### config.mk
export PLATFORM = asap7
export DESIGN_NAME = countdown_timer
export DESIGN_NICKNAME = d
export VERILOG_FILES = /design/src/rtl/timer_pkg.sv /design/src/rtl/timer_prescaler.sv /design/src/rtl/countdown_timer.sv
export SDC_FILE = /design/constraint.sdc
export NUM_CORES = 1
export LEC_CHECK = 0
export BUFFER_PORTS_ARGS = -buffer_cell BUFx2_ASAP7_75t_R
export CORE_AREA = 1 1 6.7 6.9
export CORNER = BC
export CTS_BUF_LIST = BUFx4_ASAP7_75t_R BUFx8_ASAP7_75t_R
export CTS_CLUSTER_SIZE = 10
export DETAILED_ROUTE_END_ITERATION = 8
export DIE_AREA = 0 0 7.7 7.9
export HOLD_SLACK_MARGIN = 8.0
export PLACE_DENSITY = 0.84
export SYNTH_ARGS = -nofsm -noshare
export SYNTH_HDL_FRONTEND = slang
export SYNTH_SLANG_ARGS = --single-unit
### constraint.sdc
# times in ps, capacitances in fF
create_clock -name clk -period 310 [get_ports clk]
set_input_delay 62 -clock clk [delete_from_list [all_inputs] [get_ports clk]]
set_output_delay 62 -clock clk [all_outputs]
set_load 1 [all_outputs]
### src/rtl/timer_pkg.sv
// Shared definitions for the countdown timer: state encoding, control ranks
// and the per-edge control decoder.
package timer_pkg;

   localparam logic [1:0] IDLE = 2'd0;
   localparam logic [1:0] RUN  = 2'd1;
   localparam logic [1:0] HOLD = 2'd2;

   typedef enum logic [1:0] {
      ST_IDLE = IDLE,
      ST_RUN  = RUN,
      ST_HOLD = HOLD
   } state_e;

   // Control ranks: a higher value wins when several controls arrive on one edge.
   localparam logic [2:0] PRIO_STEP  = 3'd0;
   localparam logic [2:0] PRIO_START = 3'd1;
   localparam logic [2:0] PRIO_PAUSE = 3'd2;
   localparam logic [2:0] PRIO_STOP  = 3'd3;
   localparam logic [2:0] PRIO_LOAD  = 3'd4;

   typedef enum logic [2:0] {
      CMD_NONE  = PRIO_STEP,
      CMD_START = PRIO_START,
      CMD_PAUSE = PRIO_PAUSE,
      CMD_STOP  = PRIO_STOP,
      CMD_LOAD  = PRIO_LOAD
   } cmd_e;

   function automatic cmd_e decode_cmd(input logic i_load, input logic i_stop,
                                       input logic i_pause, input logic i_start);
      cmd_e w_cmd;
      if (i_load)       w_cmd = CMD_LOAD;
      else if (i_stop)  w_cmd = CMD_STOP;
      else if (i_pause) w_cmd = CMD_PAUSE;
      else if (i_start) w_cmd = CMD_START;
      else              w_cmd = CMD_NONE;
      return w_cmd;
   endfunction

endpackage

### src/rtl/timer_prescaler.sv
// Free-running tick counter 0..PRESCALE-1 with synchronous clear and enable;
// o_tick flags the last count so the caller can step on the wrap edge.
module timer_prescaler #(
   parameter int PRESCALE = 4
) (
   input  logic clk,
   input  logic rst_n,
   input  logic i_clear,
   input  logic i_enable,
   output logic o_tick
);

   localparam int CW = (PRESCALE > 1) ? $clog2(PRESCALE) : 1;
   localparam logic [CW-1:0] LAST = CW'(PRESCALE - 1);

   logic [CW-1:0] r_cnt;

   always_ff @(posedge clk or negedge rst_n) begin
      if (!rst_n) begin
         r_cnt <= '0;
      end else if (i_clear) begin
         r_cnt <= '0;
      end else if (i_enable) begin
         if (r_cnt == LAST) r_cnt <= '0;
         else               r_cnt <= r_cnt + 1'b1;
      end
   end

   assign o_tick = (r_cnt == LAST);

endmodule

### src/rtl/countdown_timer.sv
// Presettable down-counting timer with pause/resume/abort and auto-reload.
// Define TIMER_PRESCALE_EN to make each decrement step last PRESCALE clocks.
module countdown_timer
   import timer_pkg::*;
#(
   parameter int NBITS    = 8,
   parameter int PRESCALE = 4
) (
   input  logic             clk,
   input  logic             rst_n,
   input  logic             load,
   input  logic [NBITS-1:0] data,
   input  logic             start,
   input  logic             pause,
   input  logic             stop,
   input  logic             reload_en,
   output logic [NBITS-1:0] count,
   output logic             busy,
   output logic             done
);

   if (PRESCALE < 1) begin : g_bad_prescale
      $error("countdown_timer: PRESCALE must be >= 1");
   end

   state_e           r_state;
   state_e           w_state_next;
   logic [NBITS-1:0] r_count;
   logic [NBITS-1:0] w_count_next;
   logic [NBITS-1:0] r_reload;
   logic [NBITS-1:0] w_reload_next;
   logic             r_done;
   logic             w_done_next;
   logic             r_busy;
   logic             w_tick_clear;
   logic             w_tick_en;
   logic             w_step;
   cmd_e             w_cmd;

`ifdef TIMER_PRESCALE_EN
   logic w_tick;

   timer_prescaler #(
      .PRESCALE(PRESCALE)
   ) u_prescaler (
      .clk      (clk),
      .rst_n    (rst_n),
      .i_clear  (w_tick_clear),
      .i_enable (w_tick_en),
      .o_tick   (w_tick)
   );

   assign w_step = w_tick;
`else
   assign w_step = 1'b1;
`endif

   assign w_cmd = decode_cmd(load, stop, pause, start);

   always_ff @(posedge clk or negedge rst_n) begin
      if (!rst_n) begin
         r_state  <= ST_IDLE;
         r_count  <= '0;
         r_reload <= '0;
         r_done   <= 1'b0;
         r_busy   <= 1'b0;
      end else begin
         r_state  <= w_state_next;
         r_count  <= w_count_next;
         r_reload <= w_reload_next;
         r_done   <= w_done_next;
         r_busy   <= (w_state_next != ST_IDLE);
      end
   end

   always_comb begin
      w_state_next  = r_state;
      w_count_next  = r_count;
      w_reload_next = r_reload;
      w_done_next   = 1'b0;
      w_tick_clear  = 1'b0;
      w_tick_en     = 1'b0;

      unique case (w_cmd)
         CMD_LOAD: begin
            w_count_next  = data;
            w_reload_next = data;
            w_state_next  = ST_IDLE;
            w_tick_clear  = 1'b1;
         end
         CMD_STOP: begin
            w_state_next = ST_IDLE;
            w_tick_clear = 1'b1;
         end
         CMD_PAUSE: begin
            if (r_state == ST_RUN) w_state_next = ST_HOLD;
         end
         default: begin
            // CMD_START or CMD_NONE; start while running just lets the count continue.
            unique case (r_state)
               ST_IDLE: begin
                  if (w_cmd == CMD_START) begin
                     if (r_count != '0) begin
                        w_state_next = ST_RUN;
                        w_tick_clear = 1'b1;
                     end else begin
                        w_done_next = 1'b1;
                     end
                  end
               end
               ST_HOLD: begin
                  if (w_cmd == CMD_START) w_state_next = ST_RUN;
               end
               ST_RUN: begin
                  w_tick_en = 1'b1;
                  if (r_count == '0) begin
                     w_state_next = ST_IDLE;
                  end else if (w_step) begin
                     if (r_count != NBITS'(1)) begin
                        w_count_next = r_count - 1'b1;
                     end else if (reload_en && (r_reload != '0)) begin
                        w_count_next = r_reload;
                        w_done_next  = 1'b1;
                     end else begin
                        w_count_next = '0;
                        w_done_next  = 1'b1;
                        w_state_next = ST_IDLE;
                     end
                  end
               end
               default: begin
                  w_state_next = ST_IDLE;
               end
            endcase
         end
      endcase
   end

   assign count = r_count;
   assign busy  = r_busy;
   assign done  = r_done;

endmodule

### asap7_excerpts/config.mk
# Some lines of asap7/config.mk
# A value set with ?= is a default, which the design's own settings replace.
export DONT_USE_CELLS          = *x1p*_ASAP7* *xp*_ASAP7*
export DONT_USE_CELLS          += SDF* ICG*
export MIN_ROUTING_LAYER       ?= M2
export MIN_CLK_ROUTING_LAYER   ?= M4
export MAX_ROUTING_LAYER       ?= M7
### asap7_excerpts/tech.lef
# Some lines of asap7/lef/asap7_tech_1x_201209.lef
LAYER M2
  TYPE ROUTING ;
  DIRECTION HORIZONTAL ;
  WIDTH 0.018 ;
  PITCH 0.045 0.036 ;
END M2
LAYER M3
  TYPE ROUTING ;
  DIRECTION VERTICAL ;
  PITCH 0.036 ;
  WIDTH 0.018 ;
END M3
LAYER M4
  TYPE ROUTING ;
  DIRECTION HORIZONTAL ;
  PITCH 0.048 ;
  WIDTH 0.024 ;
END M4
LAYER M5
  TYPE ROUTING ;
  DIRECTION VERTICAL ;
  PITCH 0.048 ;
  WIDTH 0.024 ;
END M5
LAYER M6
  TYPE ROUTING ;
  DIRECTION HORIZONTAL ;
  PITCH 0.064 ;
  WIDTH 0.032 ;
END M6
LAYER M7
  TYPE ROUTING ;
  DIRECTION VERTICAL ;
  PITCH 0.064 ;
  WIDTH 0.032 ;
  TYPE ROUTING ;
  DIRECTION VERTICAL ;
END M7
# Some lines of asap7/lef/asap7sc7p5t_28_R_1x_220121a.lef
SITE asap7sc7p5t
  CLASS CORE ;
  SIZE 0.054 BY 0.270 ;
END asap7sc7p5t
### asap7_excerpts/setRC.tcl
# Some lines of asap7/setRC.tcl
# kohm/um and fF/um, for estimates until the routed wires are extracted.
set_layer_rc -layer M2 -resistance 4.62311E-02 -capacitance 1.84542E-01
set_layer_rc -layer M3 -resistance 3.63251E-02 -capacitance 1.53955E-01
set_layer_rc -layer M4 -resistance 2.03083E-02 -capacitance 1.89434E-01
set_layer_rc -layer M5 -resistance 1.93005E-02 -capacitance 1.71593E-01
set_layer_rc -layer M6 -resistance 1.18619E-02 -capacitance 1.76146E-01
set_layer_rc -layer M7 -resistance 1.25311E-02 -capacitance 1.47030E-01
set_wire_rc -signal -resistance 3.23151E-02 -capacitance 1.73323E-01
set_wire_rc -clock -resistance 5.13971E-02 -capacitance 1.44549E-01
### asap7_excerpts/cells.lib
/* An excerpt, not the whole library; the values are those that the flow read. Cells: for some kinds
   of gate, the type with the most instances after synthesis of run 1. It also covers part of the
   worst setup path after synthesis of run 1. Some of that path's arcs have their delay table, with
   only the index points near the path's slews and loads. Of an arc's conditions, only those that
   set its delay on the path are kept. Units and nominal conditions, the same in each file, are
   given once. Everything else is left out. */
/* asap7/lib/NLDM/asap7sc7p5t_INVBUF_RVT_FF_nldm_220122.lib.gz */
library (asap7sc7p5t_INVBUF_RVT_FF_nldm_211120) {
  delay_model : table_lookup;
  capacitive_load_unit (1,ff);
  leakage_power_unit : "1pW";
  time_unit : "1ps";
  voltage_unit : "1V";
  nom_temperature : 0;
  nom_voltage : 0.77;
  operating_conditions (PVT_0P77V_0C) {
    process : 1;
    temperature : 0;
    voltage : 0.77;
  }
  lu_table_template (delay_template_7x7_x1) {
    variable_1 : input_net_transition;
    variable_2 : total_output_net_capacitance;
  }
  cell (BUFx3_ASAP7_75t_R) {
    area : 0.08748;
    pin (Y) {
      direction : output;
      function : "A";
      timing () {
        related_pin : "A";
        timing_sense : positive_unate;
        timing_type : combinational;
        cell_fall (delay_template_7x7_x1) {
          index_1 ("5, 10");
          index_2 ("2.88, 5.76, 11.52");
          values ( \
            "13.7857, 16.5021, 21.2998", \
            "15.4008, 18.1104, 22.91" \
          );
        }
      }
    }
    pin (A) {
      direction : input;
      capacitance : 0.693513;
    }
  }
  cell (INVx1_ASAP7_75t_R) {
    area : 0.04374;
    leakage_power () {
      value : 32.6162;
    }
    pin (Y) {
      direction : output;
      function : "!A";
      timing () {
        related_pin : "A";
        timing_sense : negative_unate;
        timing_type : combinational;
        cell_fall (delay_template_7x7_x1) {
          index_1 ("20, 40");
          index_2 ("5.76, 11.52");
          values ( \
            "21.2492, 34.4354", \
            "27.2499, 40.9069" \
          );
        }
      }
    }
    pin (A) {
      direction : input;
      capacitance : 0.683716;
    }
  }
}
/* asap7/lib/NLDM/asap7sc7p5t_OA_RVT_FF_nldm_211120.lib.gz */
library (asap7sc7p5t_OA_RVT_FF_nldm_211120) {
  lu_table_template (delay_template_7x7_x1) {
    variable_1 : input_net_transition;
    variable_2 : total_output_net_capacitance;
  }
  cell (OA21x2_ASAP7_75t_R) {
    area : 0.10206;
    pin (Y) {
      direction : output;
      function : "(A1 * B) + (A2 * B)";
      timing () {
        related_pin : "B";
        timing_sense : positive_unate;
        timing_type : combinational;
        when : "(A1 * A2)";
        cell_fall (delay_template_7x7_x1) {
          index_1 ("40, 80");
          index_2 ("1.44, 2.88");
          values ( \
            "21.7549, 23.9414", \
            "28.1035, 30.4625" \
          );
        }
      }
    }
    pin (A1) {
      direction : input;
      capacitance : 0.618357;
    }
    pin (A2) {
      direction : input;
      capacitance : 0.64849;
    }
    pin (B) {
      direction : input;
      capacitance : 0.636321;
    }
  }
  cell (OA33x2_ASAP7_75t_R) {
    area : 0.1458;
    pin (Y) {
      direction : output;
      function : "(A1 * B1) + (A1 * B2) + (A1 * B3) + (A2 * B1) + (A2 * B2) + (A2 * B3) + (A3 * B1) + (A3 * B2) + (A3 * B3)";
      timing () {
        related_pin : "A1";
        timing_sense : positive_unate;
        timing_type : combinational;
        when : "(!A2 * !A3 * B1 * B2 * B3)";
        cell_fall (delay_template_7x7_x1) {
          index_1 ("5, 10, 20");
          index_2 ("1.44, 2.88");
          values ( \
            "29.4988, 32.554", \
            "30.4004, 33.4524", \
            "32.0717, 35.1144" \
          );
        }
      }
    }
    pin (A1) {
      direction : input;
      capacitance : 0.578531;
    }
    pin (A2) {
      direction : input;
      capacitance : 0.549407;
    }
    pin (A3) {
      direction : input;
      capacitance : 0.613542;
    }
    pin (B1) {
      direction : input;
      capacitance : 0.612837;
    }
    pin (B2) {
      direction : input;
      capacitance : 0.593412;
    }
    pin (B3) {
      direction : input;
      capacitance : 0.648884;
    }
  }
  cell (OAI21x1_ASAP7_75t_R) {
    area : 0.11664;
    leakage_power () {
      value : 91.5746;
    }
    pin (Y) {
      direction : output;
      function : "(!A1 * !A2) + (!B)";
      timing () {
        related_pin : "B";
        timing_sense : negative_unate;
        timing_type : combinational;
        when : "(!A1 * A2)";
        cell_rise (delay_template_7x7_x1) {
          index_1 ("5, 10, 20, 40");
          index_2 ("0.72, 1.44");
          values ( \
            "4.5153, 5.54415", \
            "5.77036, 7.0775", \
            "7.50921, 9.28714", \
            "9.86958, 12.2873" \
          );
        }
      }
    }
    pin (A1) {
      direction : input;
      capacitance : 1.23921;
    }
    pin (A2) {
      direction : input;
      capacitance : 1.07892;
    }
    pin (B) {
      direction : input;
      capacitance : 1.37889;
    }
  }
}
/* asap7/lib/NLDM/asap7sc7p5t_SIMPLE_RVT_FF_nldm_211120.lib.gz */
library (asap7sc7p5t_SIMPLE_RVT_FF_nldm_250407) {
  cell (NAND2x1_ASAP7_75t_R) {
    area : 0.08748;
    cell_leakage_power : 73.0228;
    leakage_power () {
      value : 73.0228;
    }
    pin (Y) {
      direction : output;
      function : "(!A) + (!B)";
    }
    pin (A) {
      direction : input;
      capacitance : 1.07898;
    }
    pin (B) {
      direction : input;
      capacitance : 1.08055;
    }
  }
}
/* asap7/lib/NLDM/asap7sc7p5t_SEQ_RVT_FF_nldm_220123.lib */
library (asap7sc7p5t_SEQ_RVT_FF_nldm_220123) {
  cell (DFFASRHQNx1_ASAP7_75t_R) {
    area : 0.37908;
    leakage_power () {
      value : 190.671;
    }
    pin (QN) {
      direction : output;
      function : "IQN";
    }
    pin (CLK) {
      direction : input;
      capacitance : 0.503152;
    }
    pin (D) {
      direction : input;
      capacitance : 0.623429;
    }
    pin (RESETN) {
      direction : input;
      capacitance : 0.802909;
    }
    pin (SETN) {
      direction : input;
      capacitance : 1.16446;
    }
    ff (IQN,IQNN) {
      clear : "!SETN";
      clocked_on : "CLK";
      next_state : "!D";
      preset : "!RESETN";
    }
  }
}
After elaboration in Yosys (flattened, before gate mapping)
Cells that the tools add are included.
Widths: inputs -> output; s select.
- register bits after elaboration: 20
- input bits: 15
- output and inout port bits: 10
- logic and storage cells: 50
- add/sub/neg operators: 1
- equality and inequality tests: 8
- multiplexer cells: 24
- bitwise logic cells: 1
- reductions and logical operators: 11
- operators by type and width (cell ; number):
    $mux 8 ; 4
    $mux 2 ; 9
    $pmux 8 s2 ; 1
    $reduce_bool 8->1 ; 2
    $logic_not 8->1 ; 1
    $ne 8x1->1 const B ; 1
    $sub 8x1->8 const B ; 1
    $eq 3x2->1 const B ; 2
    $mux 1 ; 6
    $pmux 2 s3 ; 1
    $pmux 2 s2 ; 1
    $reduce_bool 2->1 ; 2
    $reduce_or 2->1 ; 2
    $eq 3x1->1 const B ; 1
    $eq 3x3->1 const B ; 1
    $mux 3 ; 1
    $reduce_and 3->1 ; 1
    $reduce_or 3->1 ; 1
    $eq 2x1->1 const B ; 1
    $eq 2x2->1 const B ; 1
    $logic_not 2->1 ; 1
    $ne 2x1->1 const B ; 1
    $pmux 1 s2 ; 1
    $logic_and 1x1->1 ; 1
    $not 1->1 ; 1

Logic depth before layout (Yosys ltp)
Gate-level depths: netlist of run 1.
- word-level depth: 9
- gate-level depth with buffers: 7
- mapped depth without buffers: 5

Worst setup path before layout of run 1
OpenSTA, ideal clock, no wires.
- path type: input to register
- start point: input load
- end point: register r_count[3] (netlist: count[3])
- library setup time: 15.4 ps
- arrival time: 182.4 ps
- data required time: 294.6 ps
- slack: 112.2 ps
- stages on the path: 6
- path buffers: 2
- path through: BUFx2 -> INVx1 -> OA21x2 -> BUFx3 -> OA33x2 -> OAI21x1
- cells in the longest elaborated chain, start to end: 5
- elaborated cells between the ends (all ways): 10
- those cells by class: eq/ne: 4; mux: 2; bitwise: 1; reduce/logical: 3
- ends and longest elaborated chain (what ; line ; text):
    from (decl) ; countdown_timer.sv:11 ; input logic load,
    $mux 3 * ; timer_pkg.sv:33 ; if (i_load) w_cmd = CMD_LOAD;
    $eq 3x2->1 ; countdown_timer.sv:84 ; unique case (w_cmd)
    $reduce_or 2->1 (no source line) ; n/a ;
    $not 1->1 (no source line) ; n/a ;
    $reduce_and 3->1 (no source line) ; n/a ;
    to (signal assigned) ; countdown_timer.sv:69 ; r_count <= w_count_next;
    to (decl) ; countdown_timer.sv:28 ; logic [NBITS-1:0] r_count;
Every way passes the cells marked *; elsewhere a longest branch is shown, timed or not.
A chain may end at the register's enable or synchronous reset.

Worst setup path in the final report of run 1
Same ends and word-level chain as after synthesis.

Cells and area after synthesis of run 1, for the excerpt's cell types
- instances and area (cell ; number ; area (µm²)):
    DFFASRHQNx1 ; 20 ; 7.582
    INVx1 ; 18 ; 0.787
    OAI21x1 ; 12 ; 1.400
    NAND2x1 ; 10 ; 0.875
    OA21x2 ; 3 ; 0.306
    BUFx3 ; 2 ; 0.175
    OA33x2 ; 1 ; 0.146
    other types (27) ; 70 ; 7.523
    total ; 136 ; 18.794

Cell delays on the worst setup path before layout of run 1
OpenSTA, ideal clock, no wires.
- path type: input to register
- input arrival: 62.0 ps
- arc by arc (cell ; arc ; edges ; input transition (ps) ; fanout ; load (fF) ; arc delay (ps) ; arrival at the output (ps)):
    BUFx2 ; A->Y ; rise->rise ; 0.0 ; 10 ; 6.94 ; 19.3 ; 81.3
    INVx1 ; A->Y ; rise->fall ; 23.4 ; 10 ; 7.65 ; 26.6 ; 107.9
    OA21x2 ; B->Y ; fall->fall ; 40.5 ; 1 ; 0.69 ; 20.7 ; 128.6
    BUFx3 ; A->Y ; fall->fall ; 6.3 ; 6 ; 5.96 ; 17.1 ; 145.7
    OA33x2 ; A1->Y ; fall->fall ; 13.1 ; 1 ; 1.38 ; 30.8 ; 176.5
    OAI21x1 ; B->Y ; fall->rise ; 11.9 ; 1 ; 0.62 ; 5.9 ; 182.4
- arrival time: 182.4 ps
- data required time: 294.6 ps
- slack: 112.2 ps

==> results by group, run 1 <==
Timing
  • Setup TNS after final layout: 0 ps
  • Period utilization: 0.662
  • Clock period minus worst slack: 205 ps
  • Hold Worst Slack: between 20 and 30 ps
  • Transition time at the pin with the least slew margin: approximately 93 ps
  • Final setup vio count: 0
  • Relative slew slack: 0.709
  • Clock skew after layout: 2.10 ps
  • RSZ-0062 raised after global routing: false
  • Maximum frequency from static timing analysis: approximately 5 GHz
  • Max-slew violation total from the final report: 0
  • Final hold viol count: 0

Clock tree
  • Clock-pin slew reported for the worst setup and hold paths after clock tree synthesis: around 17 ps
  • Number of buffers inserted to repair setup after CTS: 0
  • Number of instances resized during post-cts repair: 0
  • TritonCTS clock tree: done
  • CTS max path bufs: 2
  • Latest clock arrival within the worst-skew pair: 39 ps
  • Number of clock sinks seen by CTS: 20
  • H-tree levels: 1
  • Number of buffers inserted during clock tree synthesis: 3
  • Buffer type at the clock tree root: BUFx4
  • Number of buffers inserted by hold repair at cts: 0

Worst setup path
  • Slowest-stage cell, CP: INVx1
  • Maximum fanout count along the critical path: 28
  • Critical path start-end classification: primary input to register
  • Peak per-stage delay on the critical path: between 40 and 50 ps
  • Number of cells traversed by the worst register-to-register path: 5
  • Kind of end point of the critical path: register
  • Instance count on the critical path: 5
  • Register-to-register setup slack: approximately 110 ps
  • Critical Path AT: between 200 and 250 ps
  • Crit path buf inv count: 2
  • Req. time, crit path: 335 ps
  • Top delay family on crit path: buffers and inverters
  • Cells along the critical path: BUFx2 -> INVx1 -> OA21x2 -> OA33x2 -> OAI21x1
  • Kind of start point of the critical path: primary input

Layout
  • Filler cell count: around 170
  • Synth-to-Final Area Change: 18.8%
  • Core utilization of the finished layout: 0.694
  • Final Net Count: approximately 190
  • Share of layout cells above drive strength 1: 0.274
  • Commonest cells after routing, fill and taps aside: 24 x BUFx2, 20 x DFFASRHQNx1, 20 x TIEHIx1
  • Antenna diode instance count: 0
  • Most common library cell in the layout ignoring fill and taps: BUFx2

Synthesis
  • Number of storage elements in the synthesis netlist: 20
  • Share of synthesized registers carrying an async set or reset: 1.00
  • Avg Synthesized Cell Area: ~0.14 um^2
  • Netlist area before placement: 18.8 um^2
  • Dominant synthesized flop cell: DFFASRHQNx1
  • Cell types occupying the most area after synthesis: DFFASRHQNx1 40%, OAI21x1 7.4%, NAND2x1 4.7%, INVx1 4.2%, AND4x1 3.8%
  • Cell variety after synth: 34
  • YS warnings: 1
  • Most area-hungry cell type in the Yosys netlist: DFFASRHQNx1
  • Sequential fraction of the synthesis area: 0.403
  • Portion of synthesized cell area occupied by the leading cell type: 0.403
  • Synthesized netlist cell count: roughly 140

Floorplanning
  • Chip height: around 8 um
  • Initial standard-cell utilization of the core: 0.585
  • Num rows: 21
  • Core ar.: ~32 um^2
  • Die Area: a little over 60 um^2
  • Die X-Extent: a little under 8 um
  • Top-level I/O count: 25

Detailed routing
  • Avg Vias per Cell: around 6.6
  • DRC: 0
  • DRC violation total after the first TritonRoute iteration: 43
  • Post-route antenna net violation count: 0
  • Mean routed wirelength per cell: between 1.5 and 2 um
  • Total length of routed wires: 360 um
  • TritonRoute pass-1 iters: 3
  • Via Count: between 1k and 1.5k

GRT
  • Number of global-route vias before repair: about 1.4k
  • GRT Resource Usage Total: 0.0771
  • Wire length of the first global-routing pass: between 600 and 700 um
  • Largest net degree at the start of global routing: 29
  • Global route total overflow: 0

Min path
  • Worst min path class: primary input to async pin

Pwr
  • Cell leakage power: 9.99 nW
  • Ratio of total power to cell area: 9920 mW/mm^2
  • Power consumption: ~0.22 mW
  • Largest vdd supply drop: ~6.3 mV

Place
  • DPL Wire Length: around 290 um
  • Last weighted congestion value of the routability-driven placer: approximately 0.48
  • PortBufs: 24

Status
  • Status: complete, no violations

Flow run
  • Total of max-cap violations: 0
-- power breakdown --
part	internal, mW	total [mW]	leakage [nW]	switching, mW
Sequential	0.0820	0.0973	2.25	0.0153
Clock	0.0377	0.0674	0.381	0.0297
Combinational	0.0265	0.0566	7.37	0.0301
Total	0.146	0.221	9.99	0.0751
-- stage by stage --
step | area, um^2 | std cells | worst slack, ps
after detailed placement | 21.8 | 213 | 68.3
after CTS | 22.3 | 217 | 107
final | 22.3 | 217 | 105
after global placement | 21.8 | 213 | 71.6
after global routing | 22.3 | 217 | 101
after floorplan | 19.6 | 155 | 112
-- cell usage after synthesis, types with 2 or more instances --
cell / n
OR2x2: 2
OA211x2: 3
OR3x1: 2
AND4x1: 7
INVx1: 18
AND3x1: 7
NOR2x1: 7
BUFx2: 4
AND2x2: 4
BUFx6f: 2
BUFx3: 2
XNOR2x2: 2
NAND2x1: 10
OR5x1: 4
AOI21x1: 2
OAI21x1: 12
OA21x2: 3
AO21x1: 5
AND5x1: 5
AO21x2: 2
DFFASRHQNx1: 20
-- cell type report --
class / count / area (um^2) / share of cell area
multi-input cells: 89 / 9.62 / 0.431
repair buffers: 24 / 1.75 / 0.0784
clock buffers: 4 / 0.481 / 0.0216
well taps: 42 / 1.22 / 0.0549
flip-flops and latches: 20 / 7.58 / 0.340
inverters: 18 / 0.787 / 0.0353
tie cells: 20 / 0.875 / 0.0392
-- flip-flops by register name, summed over array words and instances, names as in the netlist --
name / count
busy: 1
r_reload: 8
r_state: 2
count: 8
done: 1
-- logic make-up (layout without fill, tap and decap cells) --
kind of cell	count (synthesis)	count (layout)	share of synthesized area
xor gates and xnor gates	3	3	0.0264
and+or+nand+nor	52	52	0.278
DFF	20	20	0.403
buffers and inverters	26	46	0.0822
other	1	20	0.00233
AOI/OAI and AO/OA	34	34	0.208
-- metal layers --
layer	up-vias	global-route usage	wire length, um
M1	541	-	-
M2	784	0.157	117
M3	94	0.171	193
M4	13	0.0232	40
M5	0	0.0224	8
M6	0	0	0
M7	-	0	0
-- worst paths after layout --
kind                             start           to
max reg2reg                   count[0]     count[5]
min in group clk               data[5]  r_reload[5]
max in group asynchronous        rst_n  r_reload[1]
min                              rst_n         done
min reg2reg                r_reload[4]  r_reload[4]
max                               load     count[3]
(Power assumes the default switching activity.)
==> inputs of run 2 (changes only) <==
ABC_AREA = 1   (was unset)
CORE_AREA = 1 1 7.5 7.7   (was 1 1 6.7 6.9)
DIE_AREA = 0 0 8.5 8.7   (was 0 0 7.7 7.9)
PLACE_DENSITY = 0.76   (was 0.84)
clock period = 170 ps   (was 310 ps; I/O delays follow)
==> run 2 against run 1 <==
Net effect:
- worst setup slack got worse by 110 ps
- first-iteration DRC count fell by 81%
- synthesized cell count rose by 24%
- critical path depth rose by 3
- power rose by 130%
- cell area rose by 31%
- clock skew rose by 0.52 ps
- synthesized area rose by 12%
- die area rose by 22%
- sequential share of layout area fell by 8.0 points
- clock power rose by 90%
- core utilization rose by 0.81 points
- the flow now finishes with violations (setup timing)
==> results by group, run 2 <==
Worst setup path
  • Endpoint of the worst register-to-register path: count[1]
  • Reg2Reg Launch Point: count[6]
  • Register-to-register setup slack: -7 ps (-114 ps)
  • Number of cells traversed by the worst register-to-register path: 8 (+3)
  • Timing startpoint of the critical path: count[6]
  • Kind of start point of the critical path: register
  • Critical path start-end classification: register to register
  • Req. time, crit path: 196 ps (-139 ps)
  • Slowest-stage cell, CP: DFFASRHQNx1
  • Critical Path AT: 203 ps (-27 ps)
  • Worst setup path endpoint: count[1]
  • Cells along the critical path: NAND2x1 -> NOR2x1 -> AOI21x1 -> NAND2x2 -> NAND2x2 -> BUFx6f -> BUFx4f -> AOI21x1
  • Peak per-stage delay on the critical path: 47 ps (about the same)
  • Kind of end point of the critical path: register
  • Maximum fanout count along the critical path: 5 (-82%)

GRT
  • Wire length of the first global-routing pass: 694 um (+15%)
  • Number of global-route vias before repair: 1577 (+14%)
  • Global route total overflow: 0 (unchanged)
  • Largest net degree at the start of global routing: 21 (-28%)
  • GRT Resource Usage Total: 0.0752 (-0.00191)

Detailed routing
  • Post-route antenna net violation count: 0 (unchanged)
  • Mean routed wirelength per cell: 1.41 um (-15%)
  • Via Count: 1640 (+15%)
  • DRC violation total after the first TritonRoute iteration: 8 (-81%)
  • DRC: 0 (unchanged)
  • Total length of routed wires: 419 um (+16%)
  • Avg Vias per Cell: 5.50 (-17%)
  • TritonRoute pass-1 iters: 2 (-1)

Synthesis
  • Number of storage elements in the synthesis netlist: 20 (unchanged)
  • Share of synthesized registers carrying an async set or reset: 1.00 (unchanged)
  • Synthesized netlist cell count: 168 (+24%)
  • Fraction of synthesized cell area in xor and xnor cells: 0.0152 (-0.0112)
  • Avg Synthesized Cell Area: 0.125 um^2 (-9.3%)
  • Most area-hungry cell type in the Yosys netlist: DFFASRHQNx1
  • Dominant synthesized flop cell: DFFASRHQNx1
  • Cell types occupying the most area after synthesis: DFFASRHQNx1 36%, NAND2x1 11%, NOR2x1 8.7%, OAI21x1 6.6%, AOI21x1 6.1%
  • Cell with the most instances after synthesis: INVx1
  • Cell variety after synth: 22 (-35%)
  • Top cells by instance count after synthesis: 27 x INVx1, 26 x NAND2x1, 21 x NOR2x1
  • Fraction of the mapped netlist area in adder cells: 0 (unchanged)
  • Portion of synthesized cell area occupied by the leading cell type: 0.360 (-0.0436)
  • Sequential fraction of the synthesis area: 0.360 (-0.0436)
  • Combinational family with the most area after synthesis: simple AND/OR/NAND/NOR gates
  • Simple-Gate Fraction of Synth Area: 0.352 (+0.0745)
  • Area fraction in compound gates after synthesis: 0.189 (-0.0190)
  • YS warnings: 1 (unchanged)
  • Netlist area before placement: 21.1 um^2 (+12%)

Clock tree
  • Number of buffers inserted during clock tree synthesis: 3 (unchanged)
  • CTS max path bufs: 2 (unchanged)
  • Buffer type at the clock tree root: BUFx4
  • Number of clock sinks seen by CTS: 20 (unchanged)
  • Clock-pin slew reported for the worst setup and hold paths after clock tree synthesis: 19 ps (+2 ps)
  • H-tree levels: 1 (unchanged)
  • TritonCTS clock tree: done
  • Latest clock arrival within the worst-skew pair: 40 ps (about the same)

Pwr
  • Cell leakage power: 16.3 nW (+63%)
  • Power consumption: 0.499 mW (+130%)
  • Largest vdd supply drop: 5.00 mV (-21%)
  • Ratio of total power to cell area: 17100 mW/mm^2 (+72%)

Floorplanning
  • Initial standard-cell utilization of the core: 0.506 (-0.0786)
  • Die X-Extent: 8.50 um (+10%)
  • Core ar.: 41.6 um^2 (+30%)
  • Top-level I/O count: 25 (unchanged)
  • Chip height: 8.70 um (+10%)
  • Die Area: 74.0 um^2 (+22%)
  • Num rows: 24 (+14%)

Timing
  • Maximum frequency from static timing analysis: between 5 and 6 GHz
  • Clock skew after layout: 2.62 ps (+0.519 ps)
  • Hold Worst Slack: 12.1 ps (-15.9 ps)
  • Final hold viol count: 0 (unchanged)
  • RSZ-0062 raised after global routing: true
  • Relative slew slack: 0.787 (+0.0787)
  • Final setup vio count: 8 (+8)
  • Final critical-path setup slack: -7.00 ps (-112 ps)
  • Max-slew violation total from the final report: 0 (unchanged)
  • Period utilization: 1.04
  • Transition time at the pin with the least slew margin: 68.1 ps (-25.2 ps)
  • Clock period minus worst slack: approximately 180 ps

Place
  • Last weighted congestion value of the routability-driven placer: 0.509 (+6.4%)
  • Placed instance area: 26.8 um^2 (+22%)
  • Placed cells: 278 (+31%)
  • Worst slack at placement: -4.93 ps (-73.2 ps)
  • PortBufs: 24 (unchanged)
  • DPL Wire Length: 324 um (+13%)

Layout
  • Final Cell Area: 29.2 um^2 (+31%)
  • Antenna diode instance count: 0 (unchanged)
  • Share of layout cells above drive strength 1: 0.424 (+0.150)
  • Final Net Count: 266 (+39%)
  • Commonest cells after routing, fill and taps aside: 28 x BUFx3, 27 x BUFx2, 25 x NAND2x1
  • Synth-to-Final Area Change: 38.8%
  • Most common library cell in the layout ignoring fill and taps: BUFx3
  • Post-route insts no fill: 298 (+37%)

Min path
  • Worst min path class: primary input to async pin

Status
  • Violated checks: setup timing
  • Status: complete, but fails checks

Flow run
  • Total of max-cap violations: 0 (unchanged)
-- run 2: cell types whose count changed in the layout (fill, tap and decap cells not counted), moves of 6 or more --
cell,before,now
BUFx3,0,28
AND3x1,7,1
BUFx6f,0,7
NAND2x2,0,6
AOI21x1,2,11
NOR2x1,7,20
AND2x2,4,10
NAND2x1,10,25
-- run 2: repair_timing --
action / in CTS / in global routing
hold buffers: 5 / 0
hold endpoints to repair: 24 / 0
setup endpoints to repair: 11 / 14
pin swaps: 4 / 6
setup buffers: 6 / 6
gates resized for setup: 11 / 12
-- run 2: stage by stage --
step | TNS, ps | utilization
6_report | -27.5 | 0.702
5_1_grt | -74.5 | 0.702
4_1_cts | -30.9 | 0.684
3_5_place_dp | -12.9 | 0.643
3_3_place_gp | -5.50 | 0.643
2_1_floorplan | -145 | -
-- run 2: cell type report --
cell class,count,area [um^2]
flip-flops and latches,20,7.58
repair buffers,63,5.55
fillers,253,12.4
multi-input cells,115,12.0
well taps,48,1.40
clock buffers,4,0.481
inverters,28,1.39
tie cells,20,0.875
-- run 2: per-layer routing --
metal,track usage,part of all wire,routed length (um),up-vias
M3,0.157,0.52,218,77
M5,0.0255,0.038,16,0
M1,-,-,-,658
M6,0,0,0,0
M7,0,0,0,-
M2,0.160,0.36,152,887
M4,0.0221,0.076,32,18
-- run 2: worst min-delay path by stage --
stage	slack, ps	end	cells after the start
after detailed placement	45	r_reload[1]	1
after floorplan	17	busy	0
after CTS	15	r_reload[1]	2
after global routing	13	r_reload[1]	2
after global placement	45	r_reload[2]	1
final	12	r_reload[1]	2
-- run 2: logic make-up (layout without fill, tap and decap cells) --
kind of cell,Yosys count,after routing
AO/OA/AOI/OAI,37,37
XOR/XNOR,2,2
buffers and inverters,32,95
flip-flops,20,20
other,1,20
AND/OR/NAND/NOR,76,76
-- run 2: power breakdown --
group / leakage, nW / total, mW / switching [mW] / internal [mW]
clock network: 0.381 / 0.128 / 0.0591 / 0.0689
logic: 13.6 / 0.210 / 0.107 / 0.102
registers: 2.24 / 0.162 / 0.0134 / 0.148
total: 16.3 / 0.499 / 0.180 / 0.320
-- run 2: worst max-delay path: cells and delay by family (launching register included) --
kind	cells	cell delay (ps)
buffers and inverters	2	35
AND/OR/NAND/NOR	4	55
flip-flops	1	47
AO/OA/AOI/OAI	2	24
